File: src/rtl/datapacket_pkg.sv
// Shared definitions for the sensor datapacket UART link (transmitter and ground receiver).
package datapacket_pkg;

  localparam int         PKT_W             = 48;
  localparam int         PKT_BYTES         = 6;
  localparam int         FRAME_BYTES       = 8;
  localparam logic [7:0] SYNC_BYTE_DEFAULT = 8'hA5;

  typedef enum logic [2:0] {
    ST_IDLE,
    ST_SYNC,
    ST_PAYLOAD,
    ST_CSUM,
    ST_DONE
  } framer_state_t;

  // Payload byte by index; index 0 is the most significant byte, sent first.
  function automatic logic [7:0] payloadByte(input logic [PKT_W-1:0] pkt,
                                             input logic [2:0]       idx);
    logic [7:0] result;
    case (idx)
      3'd0:    result = pkt[47:40];
      3'd1:    result = pkt[39:32];
      3'd2:    result = pkt[31:24];
      3'd3:    result = pkt[23:16];
      3'd4:    result = pkt[15:8];
      3'd5:    result = pkt[7:0];
      default: result = 8'h00;
    endcase
    return result;
  endfunction

endpackage

File: src/rtl/datapacket_uart_tx_byte.sv
// 8N1 byte serializer; accepts a new byte in the last cycle of the stop bit so bytes run gap-free.
module uart_tx_byte #(
  parameter int CLKS_PER_BIT = 87
) (
  input  logic       SYSCLK,
  input  logic       SYSRESET,
  input  logic [7:0] byte_in,
  input  logic       byte_valid,
  output logic       byte_ready,
  output logic       tx,
  output logic       byte_done
);

  localparam int            CW       = (CLKS_PER_BIT > 1) ? $clog2(CLKS_PER_BIT) : 1;
  localparam logic [CW-1:0] LAST_CLK = CW'(CLKS_PER_BIT - 1);

  logic          r_active;
  logic [9:0]    r_shift;
  logic [CW-1:0] r_clkCnt;
  logic [3:0]    r_bitIdx;
  logic          w_bitEnd;

  assign w_bitEnd   = (r_clkCnt == LAST_CLK);
  assign byte_done  = r_active && w_bitEnd && (r_bitIdx == 4'd9);
  assign byte_ready = !r_active || byte_done;
  assign tx         = r_active ? r_shift[0] : 1'b1;

  // Load {stop, data, start} on handshake, then shift one bit every CLKS_PER_BIT cycles.
  always_ff @(posedge SYSCLK or posedge SYSRESET) begin
    if (SYSRESET) begin
      r_active <= 1'b0;
      r_shift  <= '1;
      r_clkCnt <= '0;
      r_bitIdx <= '0;
    end else if (byte_valid && byte_ready) begin
      r_active <= 1'b1;
      r_shift  <= {1'b1, byte_in, 1'b0};
      r_clkCnt <= '0;
      r_bitIdx <= '0;
    end else if (r_active) begin
      if (w_bitEnd) begin
        r_clkCnt <= '0;
        if (r_bitIdx == 4'd9) begin
          r_active <= 1'b0;
        end else begin
          r_bitIdx <= r_bitIdx + 4'd1;
          r_shift  <= {1'b1, r_shift[9:1]};
        end
      end else begin
        r_clkCnt <= r_clkCnt + 1'b1;
      end
    end
  end

endmodule

File: src/rtl/datapacket_uart_tx.sv
// Frames a 48-bit datapacket as SYNC + 6 payload bytes + XOR checksum and sends it as 8N1 UART.
module datapacket_uart_tx
  import datapacket_pkg::*;
#(
  parameter int         CLKS_PER_BIT = 87,
  parameter logic [7:0] SYNC_BYTE    = SYNC_BYTE_DEFAULT
) (
  input  logic             SYSCLK,
  input  logic             SYSRESET,
  input  logic [PKT_W-1:0] datapacket,
  input  logic             pkt_valid,
  output logic             pkt_ready,
  output logic             tx,
  output logic             busy,
  output logic             frame_done
);

  framer_state_t    r_state, w_nextState;
  logic [PKT_W-1:0] r_hold;
  logic [7:0]       r_csum;
  logic [2:0]       r_byteIdx;

  logic       w_accept;
  logic       w_byteValid;
  logic [7:0] w_byteIn;
  logic       w_byteReady;
  logic       w_byteDone;
  logic       w_loadPayload;

  assign pkt_ready  = (r_state == ST_IDLE) && w_byteReady && !SYSRESET;
  assign w_accept   = pkt_valid && pkt_ready;
  assign busy       = (r_state != ST_IDLE);
  assign frame_done = (r_state == ST_DONE);

  // Framer state register.
  always_ff @(posedge SYSCLK or posedge SYSRESET) begin
    if (SYSRESET) begin
      r_state <= ST_IDLE;
    end else begin
      r_state <= w_nextState;
    end
  end

  // Next-state logic; the following byte is handed to the serializer in the same cycle the current one ends.
  always_comb begin
    w_nextState   = r_state;
    w_byteValid   = 1'b0;
    w_byteIn      = SYNC_BYTE;
    w_loadPayload = 1'b0;
    case (r_state)
      ST_IDLE: begin
        if (w_accept) begin
          w_nextState = ST_SYNC;
          w_byteValid = 1'b1;
          w_byteIn    = SYNC_BYTE;
        end
      end
      ST_SYNC: begin
        if (w_byteDone) begin
          w_nextState   = ST_PAYLOAD;
          w_byteValid   = 1'b1;
          w_byteIn      = payloadByte(r_hold, 3'd0);
          w_loadPayload = 1'b1;
        end
      end
      ST_PAYLOAD: begin
        if (w_byteDone) begin
          w_byteValid = 1'b1;
          if (r_byteIdx == 3'(PKT_BYTES - 1)) begin
            w_nextState = ST_CSUM;
            w_byteIn    = r_csum;
          end else begin
            w_byteIn      = payloadByte(r_hold, r_byteIdx + 3'd1);
            w_loadPayload = 1'b1;
          end
        end
      end
      ST_CSUM: begin
        if (w_byteDone) begin
          w_nextState = ST_DONE;
        end
      end
      ST_DONE: begin
        w_nextState = ST_IDLE;
      end
      default: begin
        w_nextState = ST_IDLE;
      end
    endcase
  end

  // Holding register, running checksum and payload byte index.
  always_ff @(posedge SYSCLK or posedge SYSRESET) begin
    if (SYSRESET) begin
      r_hold    <= '0;
      r_csum    <= '0;
      r_byteIdx <= '0;
    end else begin
      if (w_accept) begin
        r_hold <= datapacket;
        r_csum <= '0;
      end
      if (w_loadPayload) begin
        r_csum <= r_csum ^ w_byteIn;
      end
      if ((r_state == ST_SYNC) && w_byteDone) begin
        r_byteIdx <= '0;
      end else if ((r_state == ST_PAYLOAD) && w_byteDone) begin
        r_byteIdx <= r_byteIdx + 3'd1;
      end
    end
  end

  uart_tx_byte #(
    .CLKS_PER_BIT(CLKS_PER_BIT)
  ) u_byteTx (
    .SYSCLK    (SYSCLK),
    .SYSRESET  (SYSRESET),
    .byte_in   (w_byteIn),
    .byte_valid(w_byteValid),
    .byte_ready(w_byteReady),
    .tx        (tx),
    .byte_done (w_byteDone)
  );

endmodule

File: config.mk
export PLATFORM = asap7
export DESIGN_NAME = datapacket_uart_tx
export DESIGN_NICKNAME = d
export VERILOG_FILES = /design/src/rtl/datapacket_pkg.sv /design/src/rtl/datapacket_uart_tx_byte.sv /design/src/rtl/datapacket_uart_tx.sv
export SDC_FILE = /design/constraint.sdc
export NUM_CORES = 1
export LEC_CHECK = 0
export BUFFER_PORTS_ARGS = -buffer_cell BUFx2_ASAP7_75t_R
export CORE_MARGIN = 3
export CORE_UTILIZATION = 64
export CORNER = TC
export CTS_CLUSTER_DIAMETER = 20
export DETAILED_ROUTE_END_ITERATION = 10
export PLACE_DENSITY = 0.85
export SYNTH_ARGS = -nofsm -noshare
export SYNTH_HDL_FRONTEND = slang
export SYNTH_SLANG_ARGS = --single-unit
File: constraint.sdc
# times in ps, capacitances in fF
create_clock -name SYSCLK -period 1090 [get_ports SYSCLK]
set_input_delay 109 -clock SYSCLK [delete_from_list [all_inputs] [get_ports SYSCLK]]
set_output_delay 109 -clock SYSCLK [all_outputs]
set_load 0.5 [all_outputs]
File: asap7_excerpts/config.mk
# From asap7/config.mk (excerpt)
# The design's config.mk overrides what is set with ?=.
export DONT_USE_CELLS          = *x1p*_ASAP7* *xp*_ASAP7*
export DONT_USE_CELLS          += SDF* ICG*
export IO_PLACER_H             ?= M4
export IO_PLACER_V             ?= M5
export MIN_ROUTING_LAYER       ?= M2
export MIN_CLK_ROUTING_LAYER   ?= M4
export MAX_ROUTING_LAYER       ?= M7
File: asap7_excerpts/tech.lef
# From asap7/lef/asap7_tech_1x_201209.lef (excerpt)
LAYER M2
  TYPE ROUTING ;
  DIRECTION HORIZONTAL ;
  WIDTH 0.018 ;
  PITCH 0.045 0.036 ;
END M2
LAYER M3
  TYPE ROUTING ;
  DIRECTION VERTICAL ;
  PITCH 0.036 ;
  WIDTH 0.018 ;
END M3
LAYER M4
  TYPE ROUTING ;
  DIRECTION HORIZONTAL ;
  PITCH 0.048 ;
  WIDTH 0.024 ;
END M4
LAYER M5
  TYPE ROUTING ;
  DIRECTION VERTICAL ;
  PITCH 0.048 ;
  WIDTH 0.024 ;
END M5
LAYER M6
  TYPE ROUTING ;
  DIRECTION HORIZONTAL ;
  PITCH 0.064 ;
  WIDTH 0.032 ;
END M6
LAYER M7
  TYPE ROUTING ;
  DIRECTION VERTICAL ;
  PITCH 0.064 ;
  WIDTH 0.032 ;
  TYPE ROUTING ;
  DIRECTION VERTICAL ;
END M7
# From asap7/lef/asap7sc7p5t_28_R_1x_220121a.lef (excerpt)
SITE asap7sc7p5t
  CLASS CORE ;
  SIZE 0.054 BY 0.270 ;
END asap7sc7p5t
File: asap7_excerpts/setRC.tcl
# From asap7/setRC.tcl (excerpt)
# Resistance in kohm and capacitance in fF, per um of wire. Final timing uses extracted values instead.
set_layer_rc -layer M2 -resistance 4.62311E-02 -capacitance 1.84542E-01
set_layer_rc -layer M3 -resistance 3.63251E-02 -capacitance 1.53955E-01
set_layer_rc -layer M4 -resistance 2.03083E-02 -capacitance 1.89434E-01
set_layer_rc -layer M5 -resistance 1.93005E-02 -capacitance 1.71593E-01
set_layer_rc -layer M6 -resistance 1.18619E-02 -capacitance 1.76146E-01
set_layer_rc -layer M7 -resistance 1.25311E-02 -capacitance 1.47030E-01
set_wire_rc -signal -resistance 3.23151E-02 -capacitance 1.73323E-01
set_wire_rc -clock -resistance 5.13971E-02 -capacitance 1.44549E-01
File: asap7_excerpts/cells.lib
/* Parts of the Liberty data used for synthesis and timing (excerpt, values as in the source).
   Cells: for some kinds of gate, the type with the most instances after synthesis (run 1). It also
   covers part of the worst setup path after layout (run 1). Some of that path's arcs have their
   delay table, in full. The other tables are samples, cut to their first index points. All files
   have the units and conditions of the first. Everything else is left out. */
/* asap7/lib/NLDM/asap7sc7p5t_AO_RVT_TT_nldm_211120.lib.gz */
library (asap7sc7p5t_AO_RVT_TT_nldm_211120) {
  delay_model : table_lookup;
  capacitive_load_unit (1,ff);
  leakage_power_unit : "1pW";
  time_unit : "1ps";
  voltage_unit : "1V";
  nom_temperature : 25;
  nom_voltage : 0.7;
  operating_conditions (PVT_0P7V_25C) {
    process : 1;
    temperature : 25;
    voltage : 0.7;
  }
  cell (AO21x1_ASAP7_75t_R) {
    area : 0.08748;
    leakage_power () {
      value : 121.333;
    }
    pin (Y) {
      direction : output;
      function : "(A1 * A2) + (B)";
    }
    pin (A1) {
      direction : input;
      capacitance : 0.556025;
    }
    pin (A2) {
      direction : input;
      capacitance : 0.57002;
    }
    pin (B) {
      direction : input;
      capacitance : 0.570737;
    }
  }
}
/* asap7/lib/NLDM/asap7sc7p5t_INVBUF_RVT_TT_nldm_220122.lib.gz */
library (asap7sc7p5t_INVBUF_RVT_TT_nldm_211120) {
  cell (INVx1_ASAP7_75t_R) {
    area : 0.04374;
    leakage_power () {
      value : 51.1588;
    }
    pin (Y) {
      direction : output;
      function : "!A";
    }
    pin (A) {
      direction : input;
      capacitance : 0.619928;
    }
  }
}
/* asap7/lib/NLDM/asap7sc7p5t_OA_RVT_TT_nldm_211120.lib.gz */
library (asap7sc7p5t_OA_RVT_TT_nldm_211120) {
  power_lut_template (power_template_7x7_x1) {
    variable_1 : input_transition_time;
    variable_2 : total_output_net_capacitance;
  }
  cell (OA21x2_ASAP7_75t_R) {
    area : 0.10206;
    leakage_power () {
      value : 177.822;
    }
    pin (Y) {
      direction : output;
      function : "(A1 * B) + (A2 * B)";
      internal_power () {
        related_pin : "B";
        when : "(!A1 * A2)";
        rise_power (power_template_7x7_x1) {
          index_1 ("5, 10, 20");
          index_2 ("1.44, 2.88, 5.76");
          values ( \
            "0.171632, 0.179926, 0.188341", \
            "0.167973, 0.176017, 0.184647", \
            "0.163838, 0.167562, 0.176935" \
          );
        }
      }
    }
    pin (A1) {
      direction : input;
      capacitance : 0.554684;
    }
    pin (A2) {
      direction : input;
      capacitance : 0.584891;
    }
    pin (B) {
      direction : input;
      capacitance : 0.572654;
    }
  }
}
/* asap7/lib/NLDM/asap7sc7p5t_SEQ_RVT_TT_nldm_220123.lib */
library (asap7sc7p5t_SEQ_RVT_TT_nldm_220123) {
  power_lut_template (passive_power_template_7x1) {
    variable_1 : input_transition_time;
  }
  cell (DFFASRHQNx1_ASAP7_75t_R) {
    area : 0.37908;
    leakage_power () {
      value : 288.555;
    }
    pin (QN) {
      direction : output;
      function : "IQN";
    }
    pin (CLK) {
      direction : input;
      capacitance : 0.462899;
      internal_power () {
        when : "(!D * !RESETN * !SETN * !QN)";
        rise_power (passive_power_template_7x1) {
          index_1 ("5, 10");
          values ( \
            "0.267014, 0.264108" \
          );
        }
      }
    }
    pin (D) {
      direction : input;
      capacitance : 0.561679;
    }
    pin (RESETN) {
      direction : input;
      capacitance : 0.73979;
    }
    pin (SETN) {
      direction : input;
      capacitance : 1.07945;
    }
    ff (IQN,IQNN) {
      clear : "!SETN";
      clocked_on : "CLK";
      next_state : "!D";
      preset : "!RESETN";
    }
  }
}
/* asap7/lib/NLDM/asap7sc7p5t_SIMPLE_RVT_TT_nldm_211120.lib.gz */
library (asap7sc7p5t_SIMPLE_RVT_TT_nldm_211120) {
  lu_table_template (delay_template_7x7_x1) {
    variable_1 : input_net_transition;
    variable_2 : total_output_net_capacitance;
  }
  cell (AND3x1_ASAP7_75t_R) {
    area : 0.08748;
    pin (Y) {
      direction : output;
      function : "(A * B * C)";
      timing () {
        related_pin : "C";
        timing_sense : positive_unate;
        timing_type : combinational;
        cell_rise (delay_template_7x7_x1) {
          index_1 ("5, 10, 20, 40, 80, 160, 320");
          index_2 ("0.72, 1.44, 2.88, 5.76, 11.52, 23.04, 46.08");
          values ( \
            "23.3016, 27.0503, 33.5195, 45.324, 68.1895, 113.614, 204.341", \
            "24.2844, 28.0267, 34.4878, 46.3021, 69.1707, 114.61, 205.326", \
            "26.0358, 29.7683, 36.2138, 48.0218, 70.8849, 116.319, 207.043", \
            "28.9377, 32.7618, 39.3041, 51.1692, 74.0579, 119.489, 210.214", \
            "33.3822, 37.2865, 43.9505, 56.0574, 79.0223, 124.483, 215.224", \
            "39.6781, 43.7865, 50.6245, 62.7533, 85.8418, 131.498, 222.377", \
            "48.1156, 52.6303, 59.9047, 72.4038, 95.6326, 141.312, 232.267" \
          );
        }
      }
    }
    pin (A) {
      direction : input;
      capacitance : 0.589755;
    }
    pin (B) {
      direction : input;
      capacitance : 0.553015;
    }
    pin (C) {
      direction : input;
      capacitance : 0.55229;
    }
  }
  cell (NAND2x1_ASAP7_75t_R) {
    area : 0.08748;
    leakage_power () {
      value : 91.2355;
    }
    pin (Y) {
      direction : output;
      function : "(!A) + (!B)";
      timing () {
        related_pin : "B";
        timing_sense : negative_unate;
        timing_type : combinational;
        cell_rise (delay_template_7x7_x1) {
          index_1 ("5, 10, 20, 40, 80, 160, 320");
          index_2 ("0.72, 1.44, 2.88, 5.76, 11.52, 23.04, 46.08");
          values ( \
            "8.419, 11.4826, 17.3441, 28.825, 51.5979, 97.0323, 187.847", \
            "10.162, 13.1686, 19.0423, 30.5922, 53.3917, 98.8044, 189.635", \
            "13.3084, 16.7799, 22.6515, 34.1504, 57.0868, 102.469, 193.251", \
            "17.7759, 22.5123, 29.8862, 41.8162, 64.6018, 110.272, 200.694", \
            "24.1527, 30.6965, 40.686, 55.8825, 79.3889, 124.63, 215.237", \
            "33.4962, 42.2914, 56.0224, 77.1194, 108.249, 155.287, 246.146", \
            "47.5216, 58.9688, 78.0247, 106.629, 149.89, 212.137, 307.112" \
          );
        }
      }
    }
    pin (A) {
      direction : input;
      capacitance : 0.990183;
    }
    pin (B) {
      direction : input;
      capacitance : 0.990331;
    }
  }
}
Word-level counts from Yosys, hierarchy flattened
Cells that the tools add are included.

operators by class
  $add $sub $neg = 3
  equality and inequality tests = 18
  mux-type cells = 37
  bitwise operators = 1
  reduce and logical (&&, ||, !) cells = 21

operators with widths
  kind                   number
  $pmux W8 S6            1
  $mux W10               4
  $mux W8                5
  $mux W3                7
  $mux W7                3
  $mux W4                4
  $pmux W8 S2            1
  $eq A3 B2 Y1 const B   4
  $eq A3 B3 Y1 const B   4
  $pmux W3 S4            1
  $mux W1                9
  $logic_and A1 B1 Y1    8
  $ne A2 B1 Y1 const B   4
  $reduce_bool A2 Y1     4
  $xor A8 B8 Y8          1
  $add A7 B1 Y7 const B  1
  $eq A7 B7 Y1 const B   1
  $eq A3 B1 Y1 const B   2
  $logic_not A3 Y1       2
  $reduce_and A5 Y1      1
  $add A4 B1 Y4 const B  1
  $eq A4 B4 Y1 const B   1
  $ne A2 B2 Y1 const B   2
  $pmux W1 S2            2
  6 further kinds        7

word-level totals
  flip-flop bits (word level) = 84
  bits of input ports = 51
  output and inout bits = 4
  logic and storage cells = 88

Longest topological paths before layout
Gate-level depths: netlist (run 1).

  depth after elaboration = 12
  gate-level depth with buffers = 8

Modules after synthesis
From an unflattened synthesis (run 1), not the netlist that was laid out.

unflattened totals
  cells, all modules = 469
  area total of the unflattened synthesis = 69.911 µm²

by module, submodules not included
  module              times used  cells an instance  area an instance (µm²)  seq. area each (µm²)
  datapacket_uart_tx  1           359                53.115                  23.503
  uart_tx_byte        1           110                16.796                  7.961

Least setup slack after synthesis (run 1)
OpenSTA, ideal clock, no wires.

  kind = input -> register
  from = in SYSRESET
  to = reg r_hold[41]
  arrival time = 594.7 ps
  slack = 476.5 ps
  stages on the path = 8
  buffers on the path = 3
  cells stage by stage = INVx1 AND3x1 BUFx3 NAND2x1 BUFx3 BUFx3 NAND2x1 OA21x2

on the way
  word-level cells in the longest chain between the ends = 3

RTL lines
  element                     line                       RTL
  start, declared             datapacket_uart_tx.sv:9    input logic SYSRESET,
  $logic_not A1 Y1 (no line)  --
  $logic_and A1 B1 Y1         datapacket_uart_tx.sv:30   assign pkt_ready = (r_state == ST_IDLE) && w_byteReady && !SYSRESET;
  $logic_and A1 B1 Y1         datapacket_uart_tx.sv:31   assign w_accept = pkt_valid && pkt_ready;
  end signal, assigned        datapacket_uart_tx.sv:100  r_hold <= datapacket;
  end, declared               datapacket_uart_tx.sv:19   logic [PKT_W-1:0] r_hold;

Every way passes these cells.
A chain may end at the register's enable or synchronous reset.

Worst setup path in the final report (run 1)
  from = reg r_state[0]
  to = reg r_hold[45]

on the way
  word-level cells in the longest chain between the ends = 4

RTL lines
  element                            line                      RTL
  start, declared                    datapacket_uart_tx.sv:18  framer_state_t r_state, w_nextState;
  start signal, assigned             datapacket_uart_tx.sv:40  r_state <= w_nextState;
  $logic_not A3 Y1                   datapacket_uart_tx.sv:30
  $logic_and A1 B1 Y1 (2 in series)  datapacket_uart_tx.sv:30
  $logic_and A1 B1 Y1                datapacket_uart_tx.sv:31

Every way passes these cells.

The excerpt's cells in the synthesized netlist (run 1)
cells by type
  cell              number  area of all instances (µm²)
  DFFASRHQNx1       83      31.464
  NAND2x1           61      5.336
  OA21x2            53      5.409
  AO21x1            43      3.762
  INVx1             35      1.531
  AND3x1            17      1.487
  other types (35)  168     18.371
  total             460     67.360

Slew, load and delay along the final worst setup path (run 1)
Loads are pin plus wire capacitance. Wire resistance can move a delay away from a plain table lookup.

start of the path
  kind = register -> register
  launch clock arrival = 66.5 ps

arcs
  cell         pins     edges       input wire delay (ps)  slew at the input (ps)  output load (fF)  arc delay (ps)
  DFFASRHQNx1  CLK->QN  rise->rise  0.0                    37.8                    5.19              86.1
  AND3x1       B->Y     rise->rise  0.3                    60.6                    2.72              42.9
  AND3x1       C->Y     rise->rise  0.3                    31.0                    7.52              56.1
  NAND2x1      B->Y     rise->fall  1.3                    73.9                    10.83             56.9
  BUFx6f       A->Y     fall->fall  3.3                    85.5                    72.24             55.8
  NAND2x1      B->Y     fall->rise  47.5                   170.8                   0.78              35.2
  OA21x2       B->Y     rise->rise  0.1                    37.9                    0.67              26.9

at the end point
  arrival time = 479.1 ps
  required time = 1,138.6 ps
  slack = 659.5 ps

==> impl_metrics.yaml, run 1 <==
power:
  clkPwrFrac_pct: 41.0
  internal_power_uw: 88.1
  p_sw_uw: 35.2
  p_per_area_mw_per_mm2: 1600
  p_leak_uw: 0.0661
  ir_drop_mv: 0.856
  p_sw_share_pct: 28.5
  p_comb_share_pct: 6.0
  finalPower_uw: 123
  power_frac_seq_pct: 53.0
grt:
  grt_use_total_pct: 6.44
  gr-total-overflow: 0
  grt_max_degree: 84
  grt_pass1_vias: 4488
  grt_pass1_wl_um: 2230
die:
  dieArea_um2: 264
  initial_core_util_pct: 66.1
  core_area_um2: 102
  die_y_um: 16.3
  rows: 37
  die_w_um: 16.3
  ioPinCount: 55
timing:
  clock_skew_ps: 7.48
  period_share_pct: 39.5
  setup_violations: 0
  grt_setup_unrepaired: "false"
  max_freq_ghz: 2.32
  period_minus_slack_ps: 430
  slew_headroom_pct: 34.4
  fin_tns_setup_ps: 0
  worst_hold_slack_ps: 52.7
  drv_slew: 0
  tightest_slew_ps: 210
  hold_violations: 0
yosys:
  synthAdderAreaFrac_pct: 0
  yosys-top-cells-area: "DFFASRHQNx1, OA21x2, NAND2x1"
  yosys.area.top_type: "DFFASRHQNx1"
  seq_area_frac_synth_pct: 46.7
  synth_seq_cells: 83
  yosysUniqueCellTypes: 41
  synth_compound_area_share_pct: 25.6
  synth_cells: 460
  synthSimpleGateAreaFrac_pct: 21.1
  async_flop_share_pct: 100
  synth_top_area_share_pct: 46.7
  ys_dominant_reg_cell: "DFFASRHQNx1"
  synth_comb_area_leader: "compound AO/OA/AOI/OAI gates"
  synth_xor_area_share_pct: 0.952
  avgSynthCellArea_um2: 0.146
  yosysWarnings: 1
  syn_area_um2: 67.4
drt:
  drc: 0
  wl_m2_um: 429
  routed_via_density: 7.29
  wire_per_inst_um: 2.15
  drtIter0Drc: 207
  via_count: 4838
  m4WireLength_um: 198
  wl_m3_um: 719
  wirelength_um: 1430
  antenna_left: 0
  first_pass_iters: 4
worst_setup_path:
  required_ps: 1139
  path_class: "register to register"
  cp-end-kind: "register"
  crit_start: "r_state[0]"
  start_kind: "register"
  r2r_cells: 6
  path_max_fanout: 83
  r2r_slack_ps: 660
  r2r_end: "r_hold[45]"
  r2r_start: "r_state[0]"
  cpPeakStageDelay_ps: 86
  path_cells: "AND3x1 > AND3x1 > NAND2x1 > BUFx6f > NAND2x1 > OA21x2"
  crit_slowest_cell: "DFFASRHQNx1"
  cp.arrival_ps: 479
  endpoint: "r_hold[45]"
clocking:
  hold_buffers: 0
  cts_tree: "done"
  cts-root-buf: "BUFx2"
  cts_setup_buffers: 0
  clkTransAtPathRegs_ps: 42
  numCtsBuffers: 9
  cts-resized-gates: 0
  clock-sinks: 83
  cts_max_level: 3
  cts_max_path_buffers: 2
  clock_latency_ps: 69
finish:
  multi_input_area_um2: 32.1
  num-fill-cells: 541
  area_delta_synth_final_pct: 14.2
  mostFrequentLayoutCells: "DFFASRHQNx1, TIEHIx1, BUFx2"
  diodes: 0
  final-seq-area_um2: 31.5
  drive_gt1_share_pct: 33.6
  nets: 636
  utilization_pct: 75.4
status:
  run_status: "finished clean"
run:
  drv_cap: 0
place:
  hpwl_um: 1080
  place_congestion: 0.563
  portBuffers: 54
worst_hold_path:
  min_path_cells: 1
  hold_class: "register to register"
[worst min path at each step]
stage	from	to	slack, ps
2_1_floorplan	u_byteTx.r_shift[3]	u_byteTx.r_shift[3]	55
3_3_place_gp	u_byteTx.r_shift[3]	u_byteTx.r_shift[3]	58
3_5_place_dp	u_byteTx.r_shift[0]	u_byteTx.r_shift[0]	60
4_1_cts	u_byteTx.r_shift[1]	u_byteTx.r_shift[0]	53
5_1_grt	datapacket[25]	r_hold[25]	49
6_report	u_byteTx.r_shift[1]	u_byteTx.r_shift[0]	53
[synthesized netlist by cell type (2+ instances only)]
master and number:
OA33x2 3, NOR2x1 10, OR3x1 17, AO221x1 8, OR4x1 6, INVx2 5
AND4x2 3, AO32x1 3, AO22x1 3, BUFx2 13, AOI21x1 3, BUFx3 10
AND2x2 26, OAI21x1 8, AO21x1 43, OA22x2 5, AOI22x1 2, OA211x2 8
INVx1 35, XNOR2x2 4, DFFASRHQNx1 83, AND3x1 17, NAND2x1 61, OAI22x1 3
AO31x2 2, AOI221x1 2, AOI211x1 4, OR2x2 8, OA21x2 53
[critical path, delay by kind of cell (launching register included)]
kind | cells | cell delay, ps
buffers and inverters | 1 | 56
AND/OR/NAND/NOR | 4 | 191
flip-flops | 1 | 86
AO/OA/AOI/OAI | 1 | 27
[layer usage]
| layer | share of wire [%] | vias up | track usage (%) |
|---|---|---|---|
| M5 | 5.5 | 0 | 2.59 |
| M6 | 0 | 0 | 0 |
| M2 | 30 | 2629 | 12.7 |
| M7 | 0 | - | 0 |
| M1 | - | 1768 | - |
| M3 | 50 | 393 | 13.0 |
| M4 | 14 | 48 | 3.25 |
[registers in the layout (all words and copies together) (netlist names)]
signal and cells:
r_hold 48, u_byteTx.r_shift 9, r_csum 8, u_byteTx.r_clkCnt 7, u_byteTx.r_bitIdx 4, r_byteIdx 3, r_state 3, u_byteTx.r_active 1
[power groups by stage]
stage,sequential (uW),clock [uW],combinational (uW)
floorplan,68.2,0,3.76
global placement,67.9,0,7.27
detailed placement,67.9,0,7.30
CTS,65.3,50.9,7.30
global route,65.3,53.3,7.96
finish,65.3,50.6,7.41
[logic make-up (layout without fill, tap and decap cells)]
kind of cell    count (synthesis)  after routing
simple gates                  155            155
xor+xnor                        4              4
compound gates                153            153
other cells                     1             83
flops                          83             83
buf+inv                        64            112
[metrics by stage]
stage / std cells / setup slack (ps) / area (um2)
2_1_floorplan: 542 / 476 / 70.9
3_3_place_gp: 648 / 676 / 75.4
3_5_place_dp: 648 / 673 / 75.4
4_1_cts: 664 / 664 / 76.9
5_1_grt: 664 / 650 / 76.9
6_report: 664 / 660 / 76.9
[layout make-up]
type / instances / share of cell area (%)
Multi-Input combinational cell: 312 / 41.7
Tie cell: 83 / 4.72
Clock buffer: 13 / 1.67
Inverter: 40 / 2.39
Tap cell: 74 / 2.81
Sequential cell: 83 / 40.9
Timing Repair Buffer: 56 / 5.50
Clock inverter: 3 / 0.303
(Power assumes the default switching activity.)
==> run 2: changes to the inputs <==
--- a/config.mk
+++ b/config.mk
@@ -7,11 +7,11 @@
 export LEC_CHECK = 0
 export BUFFER_PORTS_ARGS = -buffer_cell BUFx2_ASAP7_75t_R
 export CORE_MARGIN = 3
-export CORE_UTILIZATION = 64
+export CORE_UTILIZATION = 54
 export CORNER = TC
 export CTS_CLUSTER_DIAMETER = 20
 export DETAILED_ROUTE_END_ITERATION = 10
-export PLACE_DENSITY = 0.85
+export PLACE_DENSITY = 0.77
 export SYNTH_ARGS = -nofsm -noshare
 export SYNTH_HDL_FRONTEND = slang
 export SYNTH_SLANG_ARGS = --single-unit
==> constraint.sdc (replaced) <==
# times in ps, capacitances in fF
create_clock -name SYSCLK -period 385 [get_ports SYSCLK]
set_input_delay 38.5 -clock SYSCLK [delete_from_list [all_inputs] [get_ports SYSCLK]]
set_output_delay 38.5 -clock SYSCLK [all_outputs]
set_load 0.5 [all_outputs]
==> run 2 against run 1 <==
- die area increased by 11%
- largest cell class unchanged
- wire length increased by 2.7%
- final area increased by 6.6%
- global-route usage decreased by 0.49 points
- critical path depth increased by 1
- via count increased by 3.5%
- power increased to 3.3 times the previous value
- largest power group unchanged
- final cell count increased by 9.5%
- count of clock-buffer cells in the layout increased by 2
- clock skew decreased by 3.6 ps
- combinational power increased to 3.9 times the previous value
- sequential share of layout area decreased by 2.5 points
==> impl_metrics.yaml, run 2 (synthesis results as in run 1) <==
status:
  run_status: "finished clean"
power:
  p_leak_uw: 0.0724
  ir_drop_mv: 3.24
  p_per_area_mw_per_mm2: 4900
clocking:
  cts_max_level: 3
  cts_max_path_buffers: 2
  clkTransAtPathRegs_ps: 25
  cts-resized-gates: 0
  cts-root-buf: "BUFx4"
  cts_tree: "done"
  numCtsBuffers: 9
  clock-sinks: 83
  clock_latency_ps: 64
worst_setup_path:
  cp-end-kind: "register"
  path_max_fanout: 57
  start_kind: "register"
  required_ps: 431
  path_class: "register to register"
  cp.arrival_ps: 399
  r2r_cells: 7
  r2r_slack_ps: 33
finish:
  regMostFlops: "r_hold"
  reg_top3: "r_hold: 48 flops, u_byteTx.r_shift: 9 flops, r_csum: 8 flops"
  mostFrequentLayoutCell: "BUFx2"
  drive_gt1_share_pct: 39.4
  num-fill-cells: 632
  area_delta_synth_final_pct: 21.7
  largest_reg_flops: 48
  diodes: 0
  nets: 693
  mostFrequentLayoutCells: "BUFx2, DFFASRHQNx1, TIEHIx1"
run:
  drv_cap: 0
drt:
  wl_m3_um: 735
  m4WireLength_um: 183
  wl_m2_um: 458
  wire_per_inst_um: 2.01
  antenna_left: 0
  drtIter0Drc: 344
  drc: 0
  routed_via_density: 6.88
  first_pass_iters: 4
  wirelength_um: 1460
  via_count: 5005
timing:
  clock_skew_ps: 3.84
  period_share_pct: 91.5
  tightest_slew_ps: 188
  hold_violations: 0
  setup_violations: 0
  grt_setup_unrepaired: "false"
  fin_tns_setup_ps: 0
  setup_ws_ps: 32.8
  max_freq_ghz: 2.84
  period_minus_slack_ps: 352
  slew_headroom_pct: 41.1
  drv_slew: 0
  worst_hold_slack_ps: 10.1
grt:
  gr-total-overflow: 0
  grt_use_total_pct: 5.95
  grt_max_degree: 85
  grt_pass1_wl_um: 2340
  grt_pass1_vias: 4725
die:
  die_y_um: 17.2
  dieArea_um2: 295
  die_w_um: 17.2
  initial_core_util_pct: 56.1
  ioPinCount: 55
  core_area_um2: 120
  rows: 40
place:
  hpwl_um: 1090
  dp_slack_ps: 42.7
  place_congestion: 0.555
  portBuffers: 54
worst_hold_path:
  hold_class: "input port to register"
  min_path_cells: 3
==> run 2: critical path: stages (launching register included) <==
cell         delay (ps)
DFFASRHQNx1          76
INVx2                19
AND4x2               45
AO31x2               45
NAND2x1              20
BUFx6f               33
NAND2x1              31
OA21x2               26
==> run 2: area by class of cell <==
type | instances | area, um2 | area share [%]
tap | 80 | 2.33 | 2.85
multi-input combinational | 312 | 32.1 | 39.1
clock buffer | 15 | 2.01 | 2.45
sequential | 83 | 31.5 | 38.4
inverter | 40 | 1.85 | 2.26
clock inverter | 1 | 0.0875 | 0.107
tie | 83 | 3.63 | 4.43
timing repair buffer | 113 | 8.53 | 10.4
==> run 2: routing by layer <==
layer / up-vias / global-route usage, %
M1: 1882 / -
M2: 2758 / 11.7
M3: 310 / 11.9
M4: 53 / 2.72
M5: 2 / 2.73
M6: 0 / 0
M7: - / 0
==> run 2: final timing paths <==
path	from	endpoint
setup / recovery	u_byteTx.r_bitIdx[0]	r_hold[18]
hold / removal	datapacket[26]	r_hold[26]
setup reg to reg	u_byteTx.r_bitIdx[0]	r_hold[18]
hold reg to reg	u_byteTx.r_shift[3]	u_byteTx.r_shift[3]
max in group asynchronous	SYSRESET	u_byteTx.r_clkCnt[1]
min in group asynchronous	SYSRESET	u_byteTx.r_bitIdx[1]
==> run 2: power by group <==
| group | internal, uW | switching (uW) | total [uW] |
|---|---|---|---|
| Sequential | 186 | 0 | 186 |
| Combinational | 13.2 | 15.7 | 29.0 |
| Clock | 99.9 | 86.4 | 186 |
==> run 2: what timing repair did <==
item | CTS | global route
endpoints found under the hold margin | 47 | 0
setup buffers | 0 | 0
hold buffers | 47 | 0
==> run 2: stage by stage <==
step                std cells  total power (uW)  cell area (um2)  utilization, %
floorplan                 542               203             71.0               -
detailed placement        664               213             76.4            63.6
CTS                       727               401             82.0            68.2
global placement          664               213             76.4            63.6
finish                    727               401             82.0            68.2
global route              727               412             82.0            68.2
==> run 3: changes to the inputs <==
--- a/config.mk
+++ b/config.mk
@@ -7,11 +7,12 @@
 export LEC_CHECK = 0
 export BUFFER_PORTS_ARGS = -buffer_cell BUFx2_ASAP7_75t_R
 export CORE_MARGIN = 3
-export CORE_UTILIZATION = 54
+export CORE_UTILIZATION = 34
 export CORNER = TC
 export CTS_CLUSTER_DIAMETER = 20
 export DETAILED_ROUTE_END_ITERATION = 10
-export PLACE_DENSITY = 0.77
+export PLACE_DENSITY = 0.53
+export RECOVER_POWER = 100
 export SYNTH_ARGS = -nofsm -noshare
 export SYNTH_HDL_FRONTEND = slang
 export SYNTH_SLANG_ARGS = --single-unit
==> run 3 against run 2 <==
- the flow now finishes with violations (slew limit)
- first-iteration DRC count decreased by 59%
- register-to-register slack got worse by 11 ps
- clock power shrank 8%
- power shrank 3.7%
- sequential cell count stayed put
- wire length up 8.6%
- fmax is 3.1% lower
- global-route usage is 1.3 points lower
- critical path depth is the same
- final cell count up 3.0%
- utilization is 26 points lower
- count of clock-buffer cells in the layout fell by 3
- critical path type unchanged
==> impl_metrics.yaml, run 3 (synthesis results as in run 1) <==
drt:
  first_pass_iters: 4
  antenna_left: 0
  drtIter0Drc: 142
  wire_per_inst_um: 2.12
  via_count: 5032
  drc: 0
  wirelength_um: 1590
  routed_via_density: 6.72
finish:
  diodes: 0
  area_delta_synth_final_pct: 21.6
  fin_area_um2: 81.9
  regMostFlops: "r_hold"
  reg_top3: "r_hold: 48 flops, u_byteTx.r_shift: 9 flops, r_csum: 8 flops"
  multi_input_area_um2: 31.8
  final-seq-area_um2: 31.5
  largest_reg_flops: 48
  drive_gt1_share_pct: 38.8
  mostFrequentLayoutCell: "BUFx2"
  mostFrequentLayoutCells: "BUFx2, DFFASRHQNx1, TIEHIx1"
  num-fill-cells: 1020
  finalNonFillerCells: 749
  nets: 693
status:
  violations: "slew limit"
  run_status: "finished, violations left"
timing:
  fin_tns_setup_ps: 0
  clock_skew_ps: 4.89
  drv_slew: 84
  setup_violations: 0
  period_minus_slack_ps: 364
  slew_headroom_pct: -20.3
  tightest_slew_ps: 385
  max_freq_ghz: 2.75
  setup_ws_ps: 21.5
  grt_setup_unrepaired: "false"
  period_share_pct: 94.4
  hold_violations: 0
place:
  hpwl_um: 1190
  placedInstanceArea_um2: 77.1
  portBuffers: 54
  dp_cells: 686
  dp_slack_ps: 34.4
  place_congestion: 0.542
die:
  die_w_um: 20.1
  rows: 51
  dieArea_um2: 403
  die_y_um: 20.1
  initial_core_util_pct: 34.8
  core_area_um2: 193
  ioPinCount: 55
run:
  drv_cap: 0
worst_setup_path:
  path_class: "register to register"
  cp-end-kind: "register"
  required_ps: 444
  r2r_start: "u_byteTx.r_clkCnt[2]"
  crit_start: "u_byteTx.r_clkCnt[2]"
  cp.arrival_ps: 422
  start_kind: "register"
  path_max_fanout: 10
power:
  p_per_area_mw_per_mm2: 4720
  finalPower_uw: 387
  p_leak_uw: 0.0713
  ir_drop_mv: 1.40
grt:
  grt_pass1_wl_um: 2450
  grt_use_total_pct: 4.69
  gr-total-overflow: 0
  grt_pass1_vias: 4662
  grt_max_degree: 84
clocking:
  cts_max_path_buffers: 2
  numCtsBuffers: 9
  clock_latency_ps: 66
  cts-resized-gates: 0
  clkTransAtPathRegs_ps: 27
  cts-root-buf: "BUFx4"
  clock-sinks: 83
  cts_tree: "done"
  cts_max_level: 3
worst_hold_path:
  hold_class: "input port to register"
  worstHoldStart: "datapacket[17]"
[run 3: cell count changes in the layout (fill, tap and decap cells not counted), moves of 2 or more]
| cell | delta |
|---|---|
| BUFx10 | -3 |
| BUFx2 | +2 |
| INVx4 | +2 |
| BUFx3 | -2 |
[run 3: repair_timing]
action | in CTS | in global routing
hold buffers | 47 | 0
setup buffers | 0 | 0
hold endpoints to repair | 47 | 0
[run 3: final timing paths]
check,end,slack [ps],cells past startpoint
min in group asynchronous,r_hold[44],97,3
worst max register to register,u_byteTx.r_shift[3],21,7
max in group asynchronous,u_byteTx.r_shift[7],143,3
worst min register to register,u_byteTx.r_shift[3],57,1
worst max-delay path,u_byteTx.r_shift[3],21,7
worst min-delay path,r_hold[17],7,3
[run 3: stage by stage]
stage               hold slack [ps]  utilization (%)
floorplan                      49.2                -
finish                         7.04             42.4
CTS                            4.34             42.6
global route                   1.31             42.4
detailed placement             56.9             39.9
global placement               56.7             39.9
[run 3: cell type report]
class	count	area share, %
clock buffer	12	1.83
clock inverter	4	0.445
inverter	40	2.22
multi-input combinational	312	38.8
sequential	83	38.4
tap	102	3.63
tie	83	4.43
timing repair buffer	113	10.3
[run 3: critical path, stage by stage, from the launching register on]
cell and delay (ps):
DFFASRHQNx1 79, INVx1 21, AND3x2 40, AND5x1 75
AOI22x1 48, BUFx3 41, NAND2x1 29, OAI22x1 17
[run 3: where the power goes]
group / switching (uW) / internal [uW] / total [uW]
clock: 94.0 / 77.8 / 172
combinational: 15.6 / 12.9 / 28.5
sequential: 0 / 186 / 186
total: 110 / 277 / 387
[run 3: routing by layer]
layer / GRT usage (%) / up-vias / wire length, um / part of all wire (%)
M7: 0 / - / 0 / 0
M5: 1.88 / 0 / 72 / 4.5
M6: 0 / 0 / 0 / 0
M2: 10.0 / 2875 / 604 / 38
M4: 1.96 / 46 / 142 / 8.9
M3: 9.01 / 229 / 771 / 48
M1: - / 1882 / - / -
